--- config.mk ---
export PLATFORM = asap7
export DESIGN_NAME = led_pwm_multi
export DESIGN_NICKNAME = d
export VERILOG_FILES = /design/src/rtl/led_pwm_pkg.sv /design/src/rtl/led_pwm_multi_btn_edge.sv /design/src/rtl/led_pwm_multi.sv
export SDC_FILE = /design/constraint.sdc
export NUM_CORES = 1
export LEC_CHECK = 0
export BUFFER_PORTS_ARGS = -buffer_cell BUFx2_ASAP7_75t_R
export CAP_MARGIN = 25
export CORE_MARGIN = 2
export CORE_UTILIZATION = 55
export CORNER = WC
export CTS_CLUSTER_SIZE = 30
export DETAILED_ROUTE_END_ITERATION = 16
export PLACE_DENSITY = 0.81
export RECOVER_POWER = 50
export SLEW_MARGIN = 15
export SYNTH_ARGS = -nofsm -noshare
export SYNTH_HDL_FRONTEND = slang
export SYNTH_HIERARCHICAL = 1
export SYNTH_MINIMUM_KEEP_SIZE = 0
export SYNTH_SLANG_ARGS = --single-unit
--- constraint.sdc ---
# times in ps, capacitances in fF
create_clock -name clk -period 770 [get_ports clk]
set_input_delay 154 -clock clk [delete_from_list [all_inputs] [get_ports clk]]
set_output_delay 154 -clock clk [all_outputs]
set_load 1 [all_outputs]
--- src/rtl/led_pwm_pkg.sv ---
// led_pwm_pkg: shared types and helpers for the multi-channel LED PWM dimmer.
//   mode_t      : mode encoding (MANUAL=0, BREATHE=1, OFF=2, 3 is illegal)
//   clog2_min1  : bit width needed for a counter/index, never less than 1
package led_pwm_pkg;

   typedef enum logic [1:0] {
      MODE_MANUAL  = 2'd0,
      MODE_BREATHE = 2'd1,
      MODE_OFF     = 2'd2,
      MODE_BAD     = 2'd3
   } mode_t;

   function automatic int clog2_min1(input int v);
      return ($clog2(v) < 1) ? 1 : $clog2(v);
   endfunction

endpackage

--- src/rtl/led_pwm_multi_btn_edge.sv ---
// btn_edge: two-flop synchroniser for a raw push-button followed by a
// registered rising-edge detector.
//   clk   : system clock
//   rst   : synchronous active-low reset
//   btn   : raw asynchronous button level
//   pulse : one-clk pulse, registered, two clks after the synchronised rise
// A button held through reset produces one pulse once it is seen high after
// reset, because prev comes out of reset as 0.
module btn_edge (
   input  logic clk,
   input  logic rst,
   input  logic btn,
   output logic pulse
);

   logic s1, s2, prev;

   always_ff @(posedge clk) begin
      if (!rst) begin
         s1    <= 1'b0;
         s2    <= 1'b0;
         prev  <= 1'b0;
         pulse <= 1'b0;
      end else begin
         s1    <= btn;
         s2    <= s1;
         prev  <= s2;
         pulse <= s2 & ~prev;
      end
   end

endmodule

--- src/rtl/led_pwm_multi.sv ---
// led_pwm_multi: CH_N-channel LED PWM dimmer driven by up/down/mode buttons.
//   clk, rst  : system clock, synchronous active-low reset
//   btn_up/dn : raw buttons, step the duty of channel ch_sel (MANUAL only)
//   btn_mode  : raw button, cycles MANUAL -> BREATHE -> OFF -> MANUAL
//   ch_sel    : channel addressed by up/down
//   led       : registered PWM outputs
//   mode      : current mode
//   duty_o    : manual duty of ch_sel (0 when ch_sel is out of range)
// Each channel's compare value is a shadow copy taken at the PWM period
// boundary, so a duty change never distorts the period in progress.
module led_pwm_multi import led_pwm_pkg::*; #(
   parameter  int CH_N        = 8,
   parameter  int LEVELS      = 10,
   parameter  int PRESCALE    = 1,
   parameter  int BREATHE_DIV = 1000,
   localparam int CSW         = clog2_min1(CH_N),
   localparam int LW          = $clog2(LEVELS + 1)
) (
   input  logic            clk,
   input  logic            rst,
   input  logic            btn_up,
   input  logic            btn_dn,
   input  logic            btn_mode,
   input  logic [CSW-1:0]  ch_sel,
   output logic [CH_N-1:0] led,
   output logic [1:0]      mode,
   output logic [LW-1:0]   duty_o
);

   localparam int PSW = clog2_min1(PRESCALE);
   localparam int DVW = clog2_min1(BREATHE_DIV);
   localparam logic [LW-1:0]  LV_MAX  = LW'(LEVELS);
   localparam logic [LW-1:0]  PH_LAST = LW'(LEVELS - 1);
   localparam logic [PSW-1:0] PS_LAST = PSW'(PRESCALE - 1);
   localparam logic [DVW-1:0] DV_LAST = DVW'(BREATHE_DIV - 1);

   logic pu, pd, pm;

   btn_edge u_up   (.clk(clk), .rst(rst), .btn(btn_up),   .pulse(pu));
   btn_edge u_dn   (.clk(clk), .rst(rst), .btn(btn_dn),   .pulse(pd));
   btn_edge u_mode (.clk(clk), .rst(rst), .btn(btn_mode), .pulse(pm));

   // ---------------- mode FSM ----------------
   mode_t mode_q;

   always_ff @(posedge clk) begin
      if (!rst) begin
         mode_q <= MODE_MANUAL;
      end else begin
         case (mode_q)
            MODE_MANUAL:  if (pm) mode_q <= MODE_BREATHE;
            MODE_BREATHE: if (pm) mode_q <= MODE_OFF;
            MODE_OFF:     if (pm) mode_q <= MODE_MANUAL;
            default:      mode_q <= MODE_MANUAL;
         endcase
      end
   end

   assign mode = mode_q;

   // ---------------- timebase ----------------
   logic [PSW-1:0] presc;
   logic [LW-1:0]  phase;
   logic           tick, bnd;

   assign tick = (presc == PS_LAST);
   assign bnd  = tick && (phase == PH_LAST);

   always_ff @(posedge clk) begin
      if (!rst) begin
         presc <= '0;
         phase <= '0;
      end else if (tick) begin
         presc <= '0;
         phase <= (phase == PH_LAST) ? '0 : phase + 1'b1;
      end else begin
         presc <= presc + 1'b1;
      end
   end

   // ---------------- breathe ramp ----------------
   // Level moves one step every BREATHE_DIV periods. The direction flips on
   // the step that lands on an end value, so 0 and LEVELS are each shown for
   // exactly one step interval, like every other level.
   logic [LW-1:0]  level;
   logic           dir_dn;
   logic [DVW-1:0] div;
   logic           enter_br;

   assign enter_br = pm && (mode_q == MODE_MANUAL);

   always_ff @(posedge clk) begin
      if (!rst || enter_br) begin
         level  <= '0;
         dir_dn <= 1'b0;
         div    <= '0;
      end else if (mode_q == MODE_BREATHE && bnd) begin
         if (div == DV_LAST) begin
            div <= '0;
            if (!dir_dn) begin
               level <= level + 1'b1;
               if (level == PH_LAST) dir_dn <= 1'b1;
            end else begin
               level <= level - 1'b1;
               if (level == LW'(1)) dir_dn <= 1'b0;
            end
         end else begin
            div <= div + 1'b1;
         end
      end
   end

   // ---------------- per-channel duty, shadow, output ----------------
   logic [CH_N-1:0][LW-1:0] duty;
   logic [CH_N-1:0][LW-1:0] active;
   logic                    man_step;

   // Simultaneous up and down cancel out.
   assign man_step = (mode_q == MODE_MANUAL) && (pu ^ pd);

   always_ff @(posedge clk) begin
      if (!rst) begin
         duty   <= '0;
         active <= '0;
         led    <= '0;
      end else begin
         for (int i = 0; i < CH_N; i++) begin
            if (man_step && ch_sel == CSW'(i)) begin
               if (pu && duty[i] != LV_MAX)  duty[i] <= duty[i] + 1'b1;
               else if (pd && duty[i] != '0) duty[i] <= duty[i] - 1'b1;
            end
            if (bnd)
               active[i] <= (mode_q == MODE_BREATHE) ? level : duty[i];
            led[i] <= (mode_q != MODE_OFF) && (phase < active[i]);
         end
      end
   end

   always_comb begin
      duty_o = '0;
      for (int i = 0; i < CH_N; i++)
         if (ch_sel == CSW'(i)) duty_o = duty[i];
   end

endmodule

--- asap7_excerpts/config.mk ---
# Excerpt of asap7/config.mk
# A value set with ?= is a default, which the design's own settings replace.
export DONT_USE_CELLS          = *x1p*_ASAP7* *xp*_ASAP7*
export DONT_USE_CELLS          += SDF* ICG*
export PLACE_DENSITY ?= 0.60
export MIN_ROUTING_LAYER       ?= M2
export MIN_CLK_ROUTING_LAYER   ?= M4
export MAX_ROUTING_LAYER       ?= M7
--- asap7_excerpts/tech.lef ---
# Excerpt of asap7/lef/asap7_tech_1x_201209.lef
LAYER M1
  TYPE ROUTING ;
  DIRECTION VERTICAL ;
  PITCH 0.036 ;
  WIDTH 0.018 ;
END M1
LAYER M2
  TYPE ROUTING ;
  DIRECTION HORIZONTAL ;
  WIDTH 0.018 ;
  PITCH 0.045 0.036 ;
END M2
LAYER M3
  TYPE ROUTING ;
  DIRECTION VERTICAL ;
  PITCH 0.036 ;
  WIDTH 0.018 ;
END M3
LAYER M4
  TYPE ROUTING ;
  DIRECTION HORIZONTAL ;
  PITCH 0.048 ;
  WIDTH 0.024 ;
END M4
LAYER M5
  TYPE ROUTING ;
  DIRECTION VERTICAL ;
  PITCH 0.048 ;
  WIDTH 0.024 ;
END M5
LAYER M6
  TYPE ROUTING ;
  DIRECTION HORIZONTAL ;
  PITCH 0.064 ;
  WIDTH 0.032 ;
END M6
LAYER M7
  TYPE ROUTING ;
  DIRECTION VERTICAL ;
  PITCH 0.064 ;
  WIDTH 0.032 ;
  TYPE ROUTING ;
  DIRECTION VERTICAL ;
END M7
# Excerpt of asap7/lef/asap7sc7p5t_28_R_1x_220121a.lef
SITE asap7sc7p5t
  CLASS CORE ;
  SIZE 0.054 BY 0.270 ;
END asap7sc7p5t
--- asap7_excerpts/setRC.tcl ---
# Excerpt of asap7/setRC.tcl
# kohm/um and fF/um, for estimates until the routed wires are extracted.
set_layer_rc -layer M2 -resistance 4.62311E-02 -capacitance 1.84542E-01
set_layer_rc -layer M3 -resistance 3.63251E-02 -capacitance 1.53955E-01
set_layer_rc -layer M4 -resistance 2.03083E-02 -capacitance 1.89434E-01
set_layer_rc -layer M5 -resistance 1.93005E-02 -capacitance 1.71593E-01
set_layer_rc -layer M6 -resistance 1.18619E-02 -capacitance 1.76146E-01
set_layer_rc -layer M7 -resistance 1.25311E-02 -capacitance 1.47030E-01
set_wire_rc -signal -resistance 3.23151E-02 -capacitance 1.73323E-01
set_wire_rc -clock -resistance 5.13971E-02 -capacitance 1.44549E-01
--- asap7_excerpts/cells.lib ---
/* Excerpt of the cell library that the flow read, with its values unchanged. Cells: for some kinds
   of gate, the type with the most total area after synthesis of run 1. Some cells of the worst
   setup path after layout of run 1 are included. Delay tables are given for some arcs of that path,
   cut to the rows and columns near its slews and loads. Of an arc's conditions, only those that set
   its delay on the path are kept. The other tables are samples, cut to their first index points.
   Units and nominal conditions, the same in each file, are given once. Everything else is left out.
   */
/* asap7/lib/NLDM/asap7sc7p5t_AO_RVT_SS_nldm_211120.lib.gz */
library (asap7sc7p5t_AO_RVT_SS_nldm_211120) {
  delay_model : table_lookup;
  capacitive_load_unit (1,ff);
  leakage_power_unit : "1pW";
  time_unit : "1ps";
  voltage_unit : "1V";
  nom_temperature : 100;
  nom_voltage : 0.63;
  operating_conditions (PVT_0P63V_100C) {
    process : 1;
    temperature : 100;
    voltage : 0.63;
  }
  lu_table_template (delay_template_7x7_x1) {
    variable_1 : input_net_transition;
    variable_2 : total_output_net_capacitance;
  }
  cell (AO21x1_ASAP7_75t_R) {
    area : 0.08748;
    pin (Y) {
      direction : output;
      function : "(A1 * A2) + (B)";
      timing () {
        related_pin : "B";
        timing_sense : positive_unate;
        timing_type : combinational;
        when : "(!A1 * A2)";
        cell_fall (delay_template_7x7_x1) {
          index_1 ("10, 20, 40");
          index_2 ("0.72, 1.44, 2.88");
          values ( \
            "32.5565, 37.1781, 45.1118", \
            "34.9007, 39.5338, 47.4676", \
            "39.6074, 44.2429, 52.202" \
          );
        }
      }
    }
    pin (A1) {
      direction : input;
      capacitance : 0.514506;
    }
    pin (A2) {
      direction : input;
      capacitance : 0.528252;
    }
    pin (B) {
      direction : input;
      capacitance : 0.529141;
    }
  }
}
/* asap7/lib/NLDM/asap7sc7p5t_INVBUF_RVT_SS_nldm_220122.lib.gz */
library (asap7sc7p5t_INVBUF_RVT_SS_nldm_211120) {
  lu_table_template (delay_template_7x7_x1) {
    variable_1 : input_net_transition;
    variable_2 : total_output_net_capacitance;
  }
  cell (BUFx2_ASAP7_75t_R) {
    area : 0.0729;
    leakage_power () {
      value : 1885.9;
    }
    pin (Y) {
      direction : output;
      function : "A";
      timing () {
        related_pin : "A";
        timing_sense : positive_unate;
        timing_type : combinational;
        cell_fall (delay_template_7x7_x1) {
          index_1 ("10, 20");
          index_2 ("1.44, 2.88, 5.76");
          values ( \
            "29.3422, 33.9744, 41.8852", \
            "32.9584, 37.607, 45.5072" \
          );
        }
      }
    }
    pin (A) {
      direction : input;
      capacitance : 0.5065;
    }
  }
}
/* asap7/lib/NLDM/asap7sc7p5t_OA_RVT_SS_nldm_211120.lib.gz */
library (asap7sc7p5t_OA_RVT_SS_nldm_211120) {
  lu_table_template (delay_template_7x7_x1) {
    variable_1 : input_net_transition;
    variable_2 : total_output_net_capacitance;
  }
  cell (OA211x2_ASAP7_75t_R) {
    area : 0.11664;
    leakage_power () {
      value : 2244.72;
    }
    pin (Y) {
      direction : output;
      function : "(A1 * B * C) + (A2 * B * C)";
    }
    pin (A1) {
      direction : input;
      capacitance : 0.452518;
    }
    pin (A2) {
      direction : input;
      capacitance : 0.481403;
    }
    pin (B) {
      direction : input;
      capacitance : 0.364942;
    }
    pin (C) {
      direction : input;
      capacitance : 0.375156;
    }
  }
  cell (OA21x2_ASAP7_75t_R) {
    area : 0.10206;
    pin (Y) {
      direction : output;
      function : "(A1 * B) + (A2 * B)";
      timing () {
        related_pin : "A1";
        timing_sense : positive_unate;
        timing_type : combinational;
        cell_fall (delay_template_7x7_x1) {
          index_1 ("5, 10, 20, 40");
          index_2 ("1.44, 2.88");
          values ( \
            "36.3496, 41.6444", \
            "37.5927, 42.8843", \
            "39.8877, 45.1951", \
            "44.634, 49.9064" \
          );
        }
      }
    }
    pin (A1) {
      direction : input;
      capacitance : 0.513005;
    }
    pin (A2) {
      direction : input;
      capacitance : 0.542924;
    }
    pin (B) {
      direction : input;
      capacitance : 0.531608;
    }
  }
}
/* asap7/lib/NLDM/asap7sc7p5t_SEQ_RVT_SS_nldm_220123.lib */
library (asap7sc7p5t_SEQ_RVT_SS_nldm_220123) {
  power_lut_template (passive_power_template_7x1) {
    variable_1 : input_transition_time;
  }
  cell (DFFHQNx1_ASAP7_75t_R) {
    area : 0.2916;
    leakage_power () {
      value : 3148.24;
    }
    pin (QN) {
      direction : output;
      function : "IQN";
    }
    pin (CLK) {
      direction : input;
      capacitance : 0.446638;
      internal_power () {
        when : "(!D * !QN)";
        fall_power (passive_power_template_7x1) {
          index_1 ("5, 10");
          values ( \
            "0.451302, 0.449199" \
          );
        }
      }
    }
    pin (D) {
      direction : input;
      capacitance : 0.524726;
    }
    ff (IQN,IQNN) {
      clocked_on : "CLK";
      next_state : "!D";
    }
  }
}
/* asap7/lib/NLDM/asap7sc7p5t_SIMPLE_RVT_SS_nldm_211120.lib.gz */
library (asap7sc7p5t_SIMPLE_RVT_SS_nldm_211120) {
  lu_table_template (delay_template_7x7_x1) {
    variable_1 : input_net_transition;
    variable_2 : total_output_net_capacitance;
  }
  cell (NAND2x1_ASAP7_75t_R) {
    area : 0.08748;
    leakage_power () {
      value : 1019.9;
    }
    pin (Y) {
      direction : output;
      function : "(!A) + (!B)";
    }
    pin (A) {
      direction : input;
      capacitance : 0.924899;
    }
    pin (B) {
      direction : input;
      capacitance : 0.924444;
    }
  }
  cell (OR3x1_ASAP7_75t_R) {
    area : 0.08748;
    pin (Y) {
      direction : output;
      function : "(A) + (B) + (C)";
      timing () {
        related_pin : "C";
        timing_sense : positive_unate;
        timing_type : combinational;
        cell_fall (delay_template_7x7_x1) {
          index_1 ("10, 20, 40");
          index_2 ("0.72, 1.44");
          values ( \
            "44.2832, 49.8127", \
            "46.2898, 51.8108", \
            "49.9615, 55.4759" \
          );
        }
      }
    }
    pin (A) {
      direction : input;
      capacitance : 0.549179;
    }
    pin (B) {
      direction : input;
      capacitance : 0.510903;
    }
    pin (C) {
      direction : input;
      capacitance : 0.511424;
    }
  }
}
# == The excerpt's cells in the synthesized netlist of run 1 ==
# synth_cells_by_type
cell_type,count,total_area_um2
DFFHQNx1,106,30.910
BUFx2,110,8.019
NAND2x1,81,7.086
OA211x2,60,6.998
OA21x2,27,2.756
AO21x1,28,2.449
OR3x1,26,2.274
other types (36),336,33.519
all cells,774,94.012

# == Worst setup path after layout of run 1, arc by arc ==
# Loads are pin plus wire capacitance. Wire resistance can move a delay away from a plain table lookup.
# layout_path_start
kind,input -> output
input_arrival_ps,154.0
# layout_path_arcs
cell_type,arc,edge_in_out,input_wire_delay_ps,input_transition_ps,load_cap_fF,arc_delay_ps,out_arrival_ps
BUFx2,A->Y,rise->rise,0.0,0.1,14.62,64.3,218.3
INVx1,A->Y,rise->fall,2.7,115.9,7.19,79.3,300.3
AND3x1,C->Y,fall->fall,0.5,97.0,0.68,45.2,346.0
OA21x2,A1->Y,fall->fall,0.1,14.7,0.61,35.6,381.7
AO21x1,B->Y,fall->fall,0.0,13.5,0.62,32.7,414.5
OR3x1,C->Y,fall->fall,0.0,16.5,0.64,45.0,459.5
BUFx2,A->Y,fall->fall,0.0,17.7,1.19,31.3,490.8
# layout_path_end
arrival_time_ps,490.9
t_required_ps,616.0
setup_slack_ps,125.1

==> results of run 1 <==
[critical path, delay by kind of cell]
family          cells  cell delay [ps]
simple gates        2               90
buf+inv             3              175
compound gates      2               68
[power by group]
group          total [mW]  internal [mW]  switching [mW]
Clock              0.0669         0.0247          0.0421
Combinational      0.0159        0.00590         0.00896
Sequential          0.130          0.128         0.00110
Total               0.212          0.159          0.0522
[layout make-up]
class | instances | area, sq um | share of cell area (%)
repair buffers | 27 | 2.04 | 2.22
inverters | 86 | 3.86 | 4.20
clock buffers | 12 | 1.27 | 1.38
flip-flops and latches | 106 | 30.9 | 33.6
multi-input cells | 468 | 50.8 | 55.2
clock inverters | 3 | 0.292 | 0.317
well taps | 94 | 2.74 | 2.98
tie cells | 1 | 0.0437 | 0.0476
[routing by layer]
metal | part of all wire [%] | routed length (um) | global-route usage [%] | up-vias
M1 | - | - | - | 2407
M2 | 41 | 644 | 15.4 | 3316
M3 | 50 | 782 | 13.3 | 280
M4 | 7.3 | 114 | 2.06 | 15
M5 | 0.90 | 14 | 0.913 | 0
M6 | 0 | 0 | 0 | 0
M7 | 0 | 0 | 0 | -
[worst min-delay path by stage]
stage	from	end	cells after the start
finish	u_mode/prev	u_mode/pulse	1
floorplan	u_dn/prev	u_dn/pulse	1
global placement	u_mode/prev	u_mode/pulse	1
CTS	u_mode/prev	u_mode/pulse	1
global route	btn_dn	u_dn/s1	2
detailed placement	u_mode/prev	u_mode/pulse	1
[layout by cell type, fill, tap and decap left out, drive strengths merged]
master,Yosys,final
AND2,30,30
AOI21,36,36
OA21,27,27
NAND3,4,4
BUF,113,39
AO22,1,1
OR2,15,15
AO31,1,1
OA22,3,3
AND5,1,1
OR3,26,26
OR4,6,6
AND4,6,6
AOI211,1,1
OAI21,21,21
NAND2,81,81
AOI221,5,5
TIELO,1,1
NOR2,9,9
INV,86,89
AO221,1,1
AO21,28,28
AO33,1,1
AND3,41,41
OA211,60,60
OAI22,8,8
AO222,3,3
OA222,3,3
XOR2,12,12
AO32,3,3
AOI22,2,2
NOR3,1,1
OR5,9,9
XNOR2,10,10
FA,8,8
MAJ,5,5
DFFHQN,106,106
[registers in the layout, indices dropped and copies added, names as in the netlist, 2 cells and up]
name and count:
active 32, div 10, duty 32, led 8
level 4, mode 2, phase 4
[metrics by stage]
step | hold WS, ps | area, sq um | worst slack [ps]
4_1_cts | 74.3 | 92.0 | 130
2_1_floorplan | 76.8 | 94.0 | 198
6_report | 73.2 | 91.9 | 125
3_5_place_dp | 78.5 | 90.4 | 131
5_1_grt | 72.0 | 91.9 | 116
3_3_place_gp | 78.0 | 90.4 | 139
[logic make-up (layout without fill, tap and decap cells)]
group	after synthesis	after routing
xor+xnor	22	22
compound gates	204	204
buf+inv	199	128
fa+ha+maj	13	13
flops	106	106
other cells	1	1
simple gates	229	229
==> impl_summary.md, run 1 <==
Final layout
The number of filler cells placed in the layout is between 800 and 900. The antenna cell count is 0. The final design utilization is around 56%. The relative area change from synthesis to final layout is -2.20%. The number of nets in the finished design is 715. The share of final-layout standard cells stronger than drive strength 1 is 31.2%. The final cell count without fillers is 797.

Synthesis
By area, the combinational part of the netlist is dominated by compound AO/OA/AOI/OAI gates. The area fraction in and, or, nand and nor cells after synthesis is 22.3%. The synthesized netlist devotes 25.5% of its cell area to compound gates. The cell type with the largest total area after synthesis is DFFHQNx1_ASAP7_75t_R.

In the post-synthesis netlist, the biggest area contributors are DFFHQNx1_ASAP7_75t_R, BUFx2_ASAP7_75t_R, NAND2x1_ASAP7_75t_R, OA211x2_ASAP7_75t_R, AOI21x1_ASAP7_75t_R. The sequential share of the synthesized area is 32.9%. The synthesized-area fraction occupied by xor and xnor cells is 3.75%.

The share of synthesized flip-flops with an asynchronous set or reset is 0%. The prevailing post-synth register cell is DFFHQNx1_ASAP7_75t_R. The commonest cells after synthesis are BUFx2_ASAP7_75t_R, DFFHQNx1_ASAP7_75t_R, INVx1_ASAP7_75t_R, NAND2x1_ASAP7_75t_R, OA211x2_ASAP7_75t_R. Counting every net in the synthesized netlist gives 790.

The most common cell in the netlist is BUFx2_ASAP7_75t_R. The average cell area after synthesis is 0.121 sq um. The count of distinct cell types in the synthesized netlist is 43. During synthesis, Yosys emitted a total of 35 warnings. After Yosys synthesis, full adders, half adders and majority gates account for between 2 and 2.5% of the synthesized area. The synthesized cell area is 94.0 sq um.

After technology mapping, the gate count stands at a little under 800. After synthesis the netlist holds a flip-flop and latch count of 106. The top cell type's share of synthesized area is 32.9%.

Die
The die is approximately 17 um wide. 22 I/O pins were placed. The core region is 165 sq um. The overall die area is around 290 sq um. From bottom edge to top edge, the die measures 17.1 um. The initial standard-cell utilization of the core is 56.9%. The number of rows created at floorplan is 47.

GRT
Global routing finished with a remaining overflow of 0. The wire length of the first global-routing pass is 2550 um. The largest net degree at the start of global routing is 68.

The number of global-route vias before repair came to approximately 5400. Global routing consumed, over all layers together, 6.57% of the routing resources.

Pwr
The analysis attributes to cell leakage a power of 1320 nW. The total power divided by cell area is 2310 mW/mm^2. The worst IR drop on VDD is 1.05 mV. The design draws between 0.2 and 0.25 mW.

Setup path
On the worst path, the slowest cell contributes a delay of slightly below 80 ps. The category of the worst setup path launch point is an input port. In this run the critical register-to-register path is launched from u_up/pulse. Following the worst setup path forward leads to its endpoint at duty_o[1].

The terminus of the critical flop-to-flop path is duty[31]. The worst setup path is captured at a primary output. The signal arrival time at the worst endpoint is 491 ps.

The critical path goes through BUFx2, INVx1, AND3x1, OA21x2, AO21x1, OR3x1, BUFx2. The data required time of the worst path is 616 ps. The worst-path cell with the longest stage delay is INVx1_ASAP7_75t_R.

The worst reg2reg path depth is 10. The cell repeated most along the worst path is BUFx2_ASAP7_75t_R. The type of the worst setup path is in2out. The startpoint of the worst setup timing path is ch_sel[2]. In this run the worst path has a maximum fanout of 21. The register-to-register setup slack is 154 ps.

Timing
The number of endpoints with negative hold slack in the final report is 0. The final max-slew violation count is 0. For the pin with the worst max-slew slack, the measured transition is between 300 and 400 ps. The worst pin sits at a relative slew slack of less than 1%. The final worst-path cycle share is 83.8%.

The clock period could shrink to between 600 and 700 ps. Setup repair after global routing left no endpoint under its margin. The clock tree skew after final layout is 8.88 ps. The total negative setup slack is 0 ps. Derived from the worst setup path, the maximum achievable clock frequency is roughly 1600 MHz. The count of endpoints failing setup in the final report is 0.

Drt
The number of violations reported at the end of detailed-routing iteration 0 is 182. Once detail routing completed, the nets flagged for antenna violations numbered 0. In the routed design, unresolved DRC markers number 0. The routed wire length is 1560 um. After detailed routing, the average wire length per cell comes to 1.95 um. Across all layers, the routed design uses 6018 vias.

The pre-antenna-repair detailed-routing pass consisted of 3 iterations. After detailed routing, the number of vias per cell comes to 7.55.

Clock tree
The clock latency reported for the late side of the worst-skew pair is 99 ps. The post-CTS setup buffer count is 0. The H-tree was split into 3 levels. The CTS tree is done. Buffers inserted during clock tree synthesis total 9. Counting every sink on the clock net gives 106. After clock tree synthesis, the clock-pin slew on the worst setup and hold paths is approximately 45 ps.

The number of gates resized after CTS was 0. CTS placed an instance of BUFx4_ASAP7_75t_R at the clock tree root. The number of buffers on the longest clock path is 2. The number of hold buffers added after CTS was 0.

Min path
The worst hold path belongs to the class reg2reg.

Placement
The number of I/O port buffers is 21. The estimated wirelength of the detail-placed design is 1150 um. The final weighted congestion in routability-driven placement is 0.566.

The number of placed instances, taps included, is just under 800.

Run status
The flow ran to the end, and the final reports show no timing, DRC or antenna violations.

Job
The tool flagged a number of max-cap violations equal to 0.
Note: power is estimated with default switching activity, not from simulation.
==> inputs of run 2 (changes only) <==
--- a/config.mk
+++ b/config.mk
@@ -5,6 +5,7 @@
 export SDC_FILE = /design/constraint.sdc
 export NUM_CORES = 1
 export LEC_CHECK = 0
+export ABC_AREA = 1
 export BUFFER_PORTS_ARGS = -buffer_cell BUFx2_ASAP7_75t_R
 export CAP_MARGIN = 25
 export CORE_MARGIN = 2
==> constraint.sdc (replaced) <==
# times in ps, capacitances in fF
create_clock -name clk -period 630 [get_ports clk]
set_input_delay 126 -clock clk [delete_from_list [all_inputs] [get_ports clk]]
set_output_delay 126 -clock clk [all_outputs]
set_load 1 [all_outputs]
==> impl_summary.md, run 2 <==
Setup path
STA puts the critical path data required time at 710 ps. The critical path in this run is classified as reg2reg. The worst register-to-register path ends at div[5]. The largest single stage delay on the critical path is 120 ps. Across all register-to-register paths, the minimum setup slack is 46 ps.

The kind of end point of the critical path is a flip-flop. The worst-path cell with the longest stage delay is DFFHQNx1_ASAP7_75t_R. The kind of cell adding the most delay to the critical path is simple AND/OR/NAND/NOR gates. At the worst endpoint, the arrival time is 664 ps. Traced cell by cell, the critical path runs through INVx1, AND3x4, AND3x1, INVx3, NOR2x2, NAND2x1, NAND2x1, AND3x2. In this run the worst path has a maximum fanout of 15. The worst path buffer plus inverter count is 2.

The worst register-to-register path begins at phase[3]. The worst setup path is launched from a flip-flop. The cell that appears most often on the critical path is NAND2x1_ASAP7_75t_R. Measured in cells, the most critical reg-to-reg path has a length of 8.

Die
The core box area is 164 sq um. The initial utilization of the core area, before any placement, comes to 56.7%. The initialized floorplan defines 47 standard-cell rows. For this design the top-level I/O count stands at 22. The vertical die dimension is 17.0 um.

The die covers 289 sq um. The die width is around 17 um.

Synthesis
The prevailing post-synth register cell is DFFHQNx1_ASAP7_75t_R. The cell count after synthesis came out at 733. The average cell area after synthesis is 0.127 sq um. The most common cell in the netlist is DFFHQNx1_ASAP7_75t_R. After synthesis, the share of flip-flops with an asynchronous set or reset is 0%.

The count of distinct cell types in the synthesized netlist is 44. The sequential share of the synthesized area is 33.3%. The synthesized design devotes to its leading area cell type 33.3% of total area. The biggest area contributor in the post-synthesis netlist is DFFHQNx1_ASAP7_75t_R.

The number of nets in the synthesized netlist is 749. The synthesized cell area is slightly above 90 sq um. Yosys printed 35 warnings. The synthesis-stage register bit count is 106. Ranked by instance count, the synthesized netlist is headed by DFFHQNx1_ASAP7_75t_R, INVx1_ASAP7_75t_R, NAND2x1_ASAP7_75t_R. After synthesis, the cell types taking the most area are DFFHQNx1_ASAP7_75t_R, NAND2x1_ASAP7_75t_R, OA21x2_ASAP7_75t_R, AO21x1_ASAP7_75t_R, AOI21x1_ASAP7_75t_R.

Clock tree
In this run, post-CTS hold repair placed 0 buffers. The cell sitting at the root of the clock tree is a BUFx4_ASAP7_75t_R. Post-CTS timing repair inserted 0 buffers for setup. The number of buffers added by the clock tree synthesis step is 9.

The post-CTS clock slew at the launch and capture registers of the worst setup and hold paths is 44 ps. The CTS tree is done. The number of buffers on the longest clock path is 2. The clock latency reported for the late side of the worst-skew pair is approximately 100 ps. Gates resized during post-CTS repair numbered 0. The H-tree depth reported by CTS is 3.

The TritonCTS sink count is roughly 110.

Pwr
In this run the static leakage power is around 1300 nW. In this run the power spent charging and discharging nets is 0.0649 mW. In this run switching power makes up 24.1% of total power. The share of total power dissipated in combinational logic is between 6 and 7%. The share of total power dissipated in the clock network is 34.7%. Registers are responsible for 58.8% of the overall power. The internal power of the cells totals 0.203 mW. The completed layout was analyzed and its total power is 0.269 mW. VDD sags by at most about 1.2 mV. The total power divided by cell area is 2840 mW/mm^2.

Drt
Across all layers, the routed design uses 6105 vias. After detailed routing, the total wire length is between 1500 and 2000 um. After the first detailed-routing iteration, the DRC count stood at between 150 and 200.

The routed wirelength normalized by instance count is 2.02 um. The number of nets with antenna violations after detailed routing is 0. Before antenna repair, the detailed router went through 4 iterations. In the routed design, unresolved DRC markers number 0.

After detailed routing, the number of vias per cell comes to between 7 and 8.

Timing
For the pin with the worst max-slew slack, the measured transition is 299 ps. Setup violations remaining at the end of the flow were counted as 0. Setup slack closes at 46.1 ps. The clock tree skew after final layout is between 9 and 10 ps.

On the final layout, the worst hold slack is 51.7 ps. In this run the tightest slew margin relative to its limit is 6.62%. The final worst-path cycle share is 92.7%. Subtracting the final worst setup slack from the clock period gives 584 ps.

The number of endpoints with negative hold slack in the final report came to 0. The final max-slew violation count is 0. The maximum clock frequency is 1710 MHz. Setup total negative slack on the finished layout was measured at 0 ps. Setup repair after global routing left no endpoint under its margin.

Placement
Summed over all nets, the half-perimeter wirelength after detailed placement is 1230 um. The placement-stage worst setup slack is between 100 and 150 ps. The post-placement cell area is 93.2 sq um. The number of I/O port buffers is 21.

Routability-driven placement finished with a final weighted congestion of about 0.57.

Final layout
The share of final-layout standard cells stronger than drive strength 1 is between 20 and 30%. The number of antenna diodes in the final layout is 0. The top cell types in the final layout, fill and taps aside, are DFFHQNx1_ASAP7_75t_R, INVx1_ASAP7_75t_R, NAND2x1_ASAP7_75t_R.

Once layout is done, the placed cells without fillers occupy 94.6 sq um. The total area of multi-input combinational cells is 51.9 sq um. The relative area change from synthesis to final layout is 1.90%. The number of nets in the finished design is 738. The leading cell type in the layout, fill and taps excluded is DFFHQNx1_ASAP7_75t_R. The largest registers in the layout are active: 32 flops, duty: 32 flops, div: 10 flops. The filler cells instantiated in the layout total approximately 820. Summing all flip-flop and latch instances after layout gives 30.9 sq um.

Min path
The number of cells traversed by the worst hold path is 2. The start point of the worst hold path is btn_up. The kind of path behind the tightest hold check is in2reg. The path with the worst hold slack has its endpoint at u_up/s1.

GRT
The largest net degree at the start of global routing is 57. The wire length of the first global-routing pass is between 2000 and 3000 um. The number of global-route vias before repair is around 5500. The overall overflow remaining after global route is 0.

Global routing used 7.00% of the available tracks across all layers.

Run status
The flow ran to the end, and the final reports show no timing, DRC or antenna violations.

Job
Max-cap violations in this run came to 0.
-- run 2: cell count changes after synthesis, sizes merged, moves of 11 or more --
cell   before  now
NOR2        9   33
INV        86  107
AND3       41   23
OA211      60   23
AO21       28   66
AND2       30   19
OA21       27   60
OR3        26   13
BUF       113   47
-- run 2: logic make-up after synthesis --
family	count (synthesis)	share of synthesized area, %
and+or+nand+nor	209	23.4
AOI/OAI and AO/OA	228	26.8
adders and majority gates	15	2.75
other	1	0.0471
DFF	106	33.3
buffers and inverters	154	10.3
xor gates and xnor gates	20	3.45
-- run 2: area by class of cell --
class	instances	share of cell area (%)
multi-input cells	472	54.9
flip-flops and latches	106	32.7
inverters	107	5.30
well taps	94	2.90
repair buffers	25	1.93
clock buffers	13	1.74
clock inverters	3	0.539
tie cells	1	0.0462
-- run 2: power by group through the flow --
| stage | sequential, mW | combinational, mW | clock, mW |
|---|---|---|---|
| 5_1_grt | 0.158 | 0.0181 | 0.0994 |
| 2_1_floorplan | 0.165 | 0.0155 | 0 |
| 3_3_place_gp | 0.165 | 0.0175 | 0 |
| 3_5_place_dp | 0.165 | 0.0178 | 0 |
| 6_report | 0.158 | 0.0175 | 0.0935 |
| 4_1_cts | 0.158 | 0.0179 | 0.0947 |
-- run 2: how the worst max path moves through the flow --
stage                     slack (ps)  cells past startpoint  startpoint        end
after floorplan                  194                      6   ch_sel[2]  duty_o[0]
after global placement           110                      8   ch_sel[2]  duty_o[0]
after detailed placement         102                      8   ch_sel[2]  duty_o[0]
after CTS                         70                      5    duty[24]  duty_o[0]
after global routing              30                      8    phase[3]     div[5]
final                             46                      8    phase[3]     div[5]
-- run 2: routing by layer --
layer	global-route usage, %	wire length, um
M7	0	0
M6	0	0
M5	1.44	29
M4	2.22	170
M3	14.2	837
M2	16.0	620
-- run 2: metrics by stage --
stage	utilization, %	std cells
after global placement	56.9	805
final	57.8	821
after global routing	57.8	821
after floorplan	-	733
after CTS	58.2	821
after detailed placement	56.9	805
==> inputs of run 3 (changes only) <==
--- a/config.mk
+++ b/config.mk
@@ -8,12 +8,11 @@
 export ABC_AREA = 1
 export BUFFER_PORTS_ARGS = -buffer_cell BUFx2_ASAP7_75t_R
 export CAP_MARGIN = 25
-export CORE_MARGIN = 2
-export CORE_UTILIZATION = 55
+export CORE_UTILIZATION = 50
 export CORNER = WC
 export CTS_CLUSTER_SIZE = 30
 export DETAILED_ROUTE_END_ITERATION = 16
-export PLACE_DENSITY = 0.81
+export PLACE_DENSITY = 0.76
 export RECOVER_POWER = 50
 export SLEW_MARGIN = 15
 export SYNTH_ARGS = -nofsm -noshare
==> impl_summary.md, run 3 (synthesized netlist as in run 2, its figures left out) <==
Run status
The flow ran to the end, but the final reports show violations. The final reports fail on max-slew violations.

Setup path
Data on the critical path arrives at its endpoint at 434 ps. In this run the register-to-register setup slack is around 76 ps. The worst reg2reg path depth is 5. The type of the worst setup path is reg2out. STA puts the critical path data required time at 504 ps. The terminus of the critical flop-to-flop path is active[21].

The worst setup path is launched from a flip-flop. The launch instance of the worst register-to-register path is phase[3]. The highest net fanout along the worst path is 7. Tracing the worst setup path back leads to its startpoint at duty[24]. The kind of end point of the critical path is a primary output.

Drt
The routed wire length is 1600 um. In this run the remaining antenna-violating nets after routing total 0. The routed design uses 130 um of M4 wire. The mean number of vias per cell is around 7.2.

The routed wirelength normalized by instance count is 1.93 um. In the routed design, unresolved DRC markers number 0. The total vias in the final route is 5958. Before antenna repair, the detailed router went through 4 iterations. The M2 wire length is 647 um.

The number of violations reported at the end of detailed-routing iteration 0 is around 130. The routed design uses 790 um of M3 wire.

Timing
Between clock sinks in the finished design, the worst skew comes to roughly 7 ps. At the pin with the least slew margin, the transition time is roughly 330 ps. The post-route worst setup slack is around 70 ps.

The final critical path takes up 88.9% of the cycle. The number of endpoints with negative hold slack in the final report is 0. In this run the tightest slew margin relative to its limit is -4.04%. The smallest clock period supported by the final layout is computed as 560 ps. The final max-slew violation count is 57. Setup repair after global routing left no endpoint under its margin. Final hold analysis gives a worst-case slack of 52.9 ps.

The count of endpoints failing setup in the final report is 0. Setup total negative slack on the finished layout was measured at 0 ps. The maximum clock frequency is 1790 MHz.

Job
The number of max-cap violations is 0.

Final layout
The largest registers in the layout are active: 32 flops, duty: 32 flops, div: 10 flops. Of the cells placed in the final design, the portion with a size suffix greater than 1 is 29.5%. In the layout the commonest cells are DFFHQNx1_ASAP7_75t_R, INVx1_ASAP7_75t_R, NAND2x1_ASAP7_75t_R.

The final cell count without fillers is 826. The library cell used most frequently in the layout, excluding fill and tap cells, is DFFHQNx1_ASAP7_75t_R. The area growth from synthesis to layout is 2.03%. The final standard cell area without fillers is 94.7 sq um. The antenna cell count is 0.

The final design utilization is 51.8%. The number of nets in the finished design is 738.

Min path
For hold timing, the worst endpoint is u_up/s1. In this run the worst hold path is classified as in2reg. The startpoint identified for the worst hold timing path is btn_up. The worst hold path was traced through 2 stages.

Clock tree
The TritonCTS sink count is 106. The number of buffers on the longest clock path is 2. The clock latency reported for the late side of the worst-skew pair is 98 ps. The clock root buffer is BUFx4_ASAP7_75t_R. The post-CTS setup buffer count is 0. The number of cells upsized or downsized after cts is 0. After clock tree synthesis, the flow added hold-fix buffers numbering 0.

After clock tree synthesis, the clock-pin slew on the worst setup and hold paths is 45 ps. The CTS tree is done. The number of buffers added by the clock tree synthesis step is 9. The H-tree depth reported by CTS is 3.

Pwr
The worst IR drop on VDD is 1.19 mV. The total chip power is 0.270 mW. The standby leakage power is 1310 nW. The total power divided by cell area is 2850 mW/mm^2.

Placement
At the placement stage, the worst setup path has a slack of around 95 ps. The post-placement cell area is 93.4 sq um. In this run, placement finished with an instance count of a little over 800. The congestion estimate from routability-driven global placement came to 0.572. The estimated wirelength of the detail-placed design is around 1200 um. In this run the tool buffered the top-level ports with 21 buffer cells.

Die
The initial standard-cell utilization of the core is 50.7%. The die width is 15.6 um. The die covers 244 sq um. In this run the core area contains 50 standard-cell rows. Measured along the y axis, the die boundary spans approximately 16 um.

The top-level I/O count is 22. The region available for standard cell placement spans 183 sq um.

GRT
For this run, the total global-route usage over all layers was measured as 8.21%. The first global-routing pass estimated 2650 um of wire. After global routing the overflow that remains totals 0. The largest net degree at the start of global routing is 57. The number of global-route vias before repair is 5678.
-- run 3: critical path: stages (launching register included) --
cell and delay (ps):
DFFHQNx1_ASAP7_75t_R 126, INVx1_ASAP7_75t_R 45, AO22x1_ASAP7_75t_R 49, AO21x1_ASAP7_75t_R 33, OR3x1_ASAP7_75t_R 48, BUFx2_ASAP7_75t_R 35
-- run 3: report_power, final --
part | leakage, nW | internal (mW) | switching (mW) | total, mW
Clock | 35.0 | 0.0429 | 0.0515 | 0.0944
Sequential | 269 | 0.157 | 0.00130 | 0.158
Combinational | 1010 | 0.00574 | 0.0105 | 0.0172
Total | 1310 | 0.205 | 0.0633 | 0.270
-- run 3: how the worst max path moves through the flow --
stage / endpoint / slack (ps) / depth (start not counted)
floorplan: duty_o[0] / 194 / 6
global placement: duty_o[0] / 105 / 8
detailed placement: duty_o[0] / 95 / 8
CTS: duty_o[0] / 71 / 5
global route: duty[4] / 53 / 8
finish: duty_o[0] / 70 / 5
-- run 3: layer usage --
layer / up-vias / share of wire [%] / global-route usage [%]
M1: 2386 / - / -
M2: 3277 / 41 / 19.5
M3: 270 / 49 / 16.6
M4: 25 / 8.1 / 1.67
M5: 0 / 1.8 / 2.04
M6: 0 / 0 / 0
M7: - / 0 / 0
-- run 3: layout make-up --
| type | count | area, sq um |
|---|---|---|
| fill | 918 | 88.2 |
| multi-input combinational | 472 | 52.1 |
| sequential | 106 | 30.9 |
| inverter | 107 | 5.06 |
| tap | 100 | 2.92 |
| timing repair buffer | 25 | 1.82 |
| clock buffer | 13 | 1.75 |
| clock inverter | 2 | 0.190 |
| tie | 1 | 0.0437 |
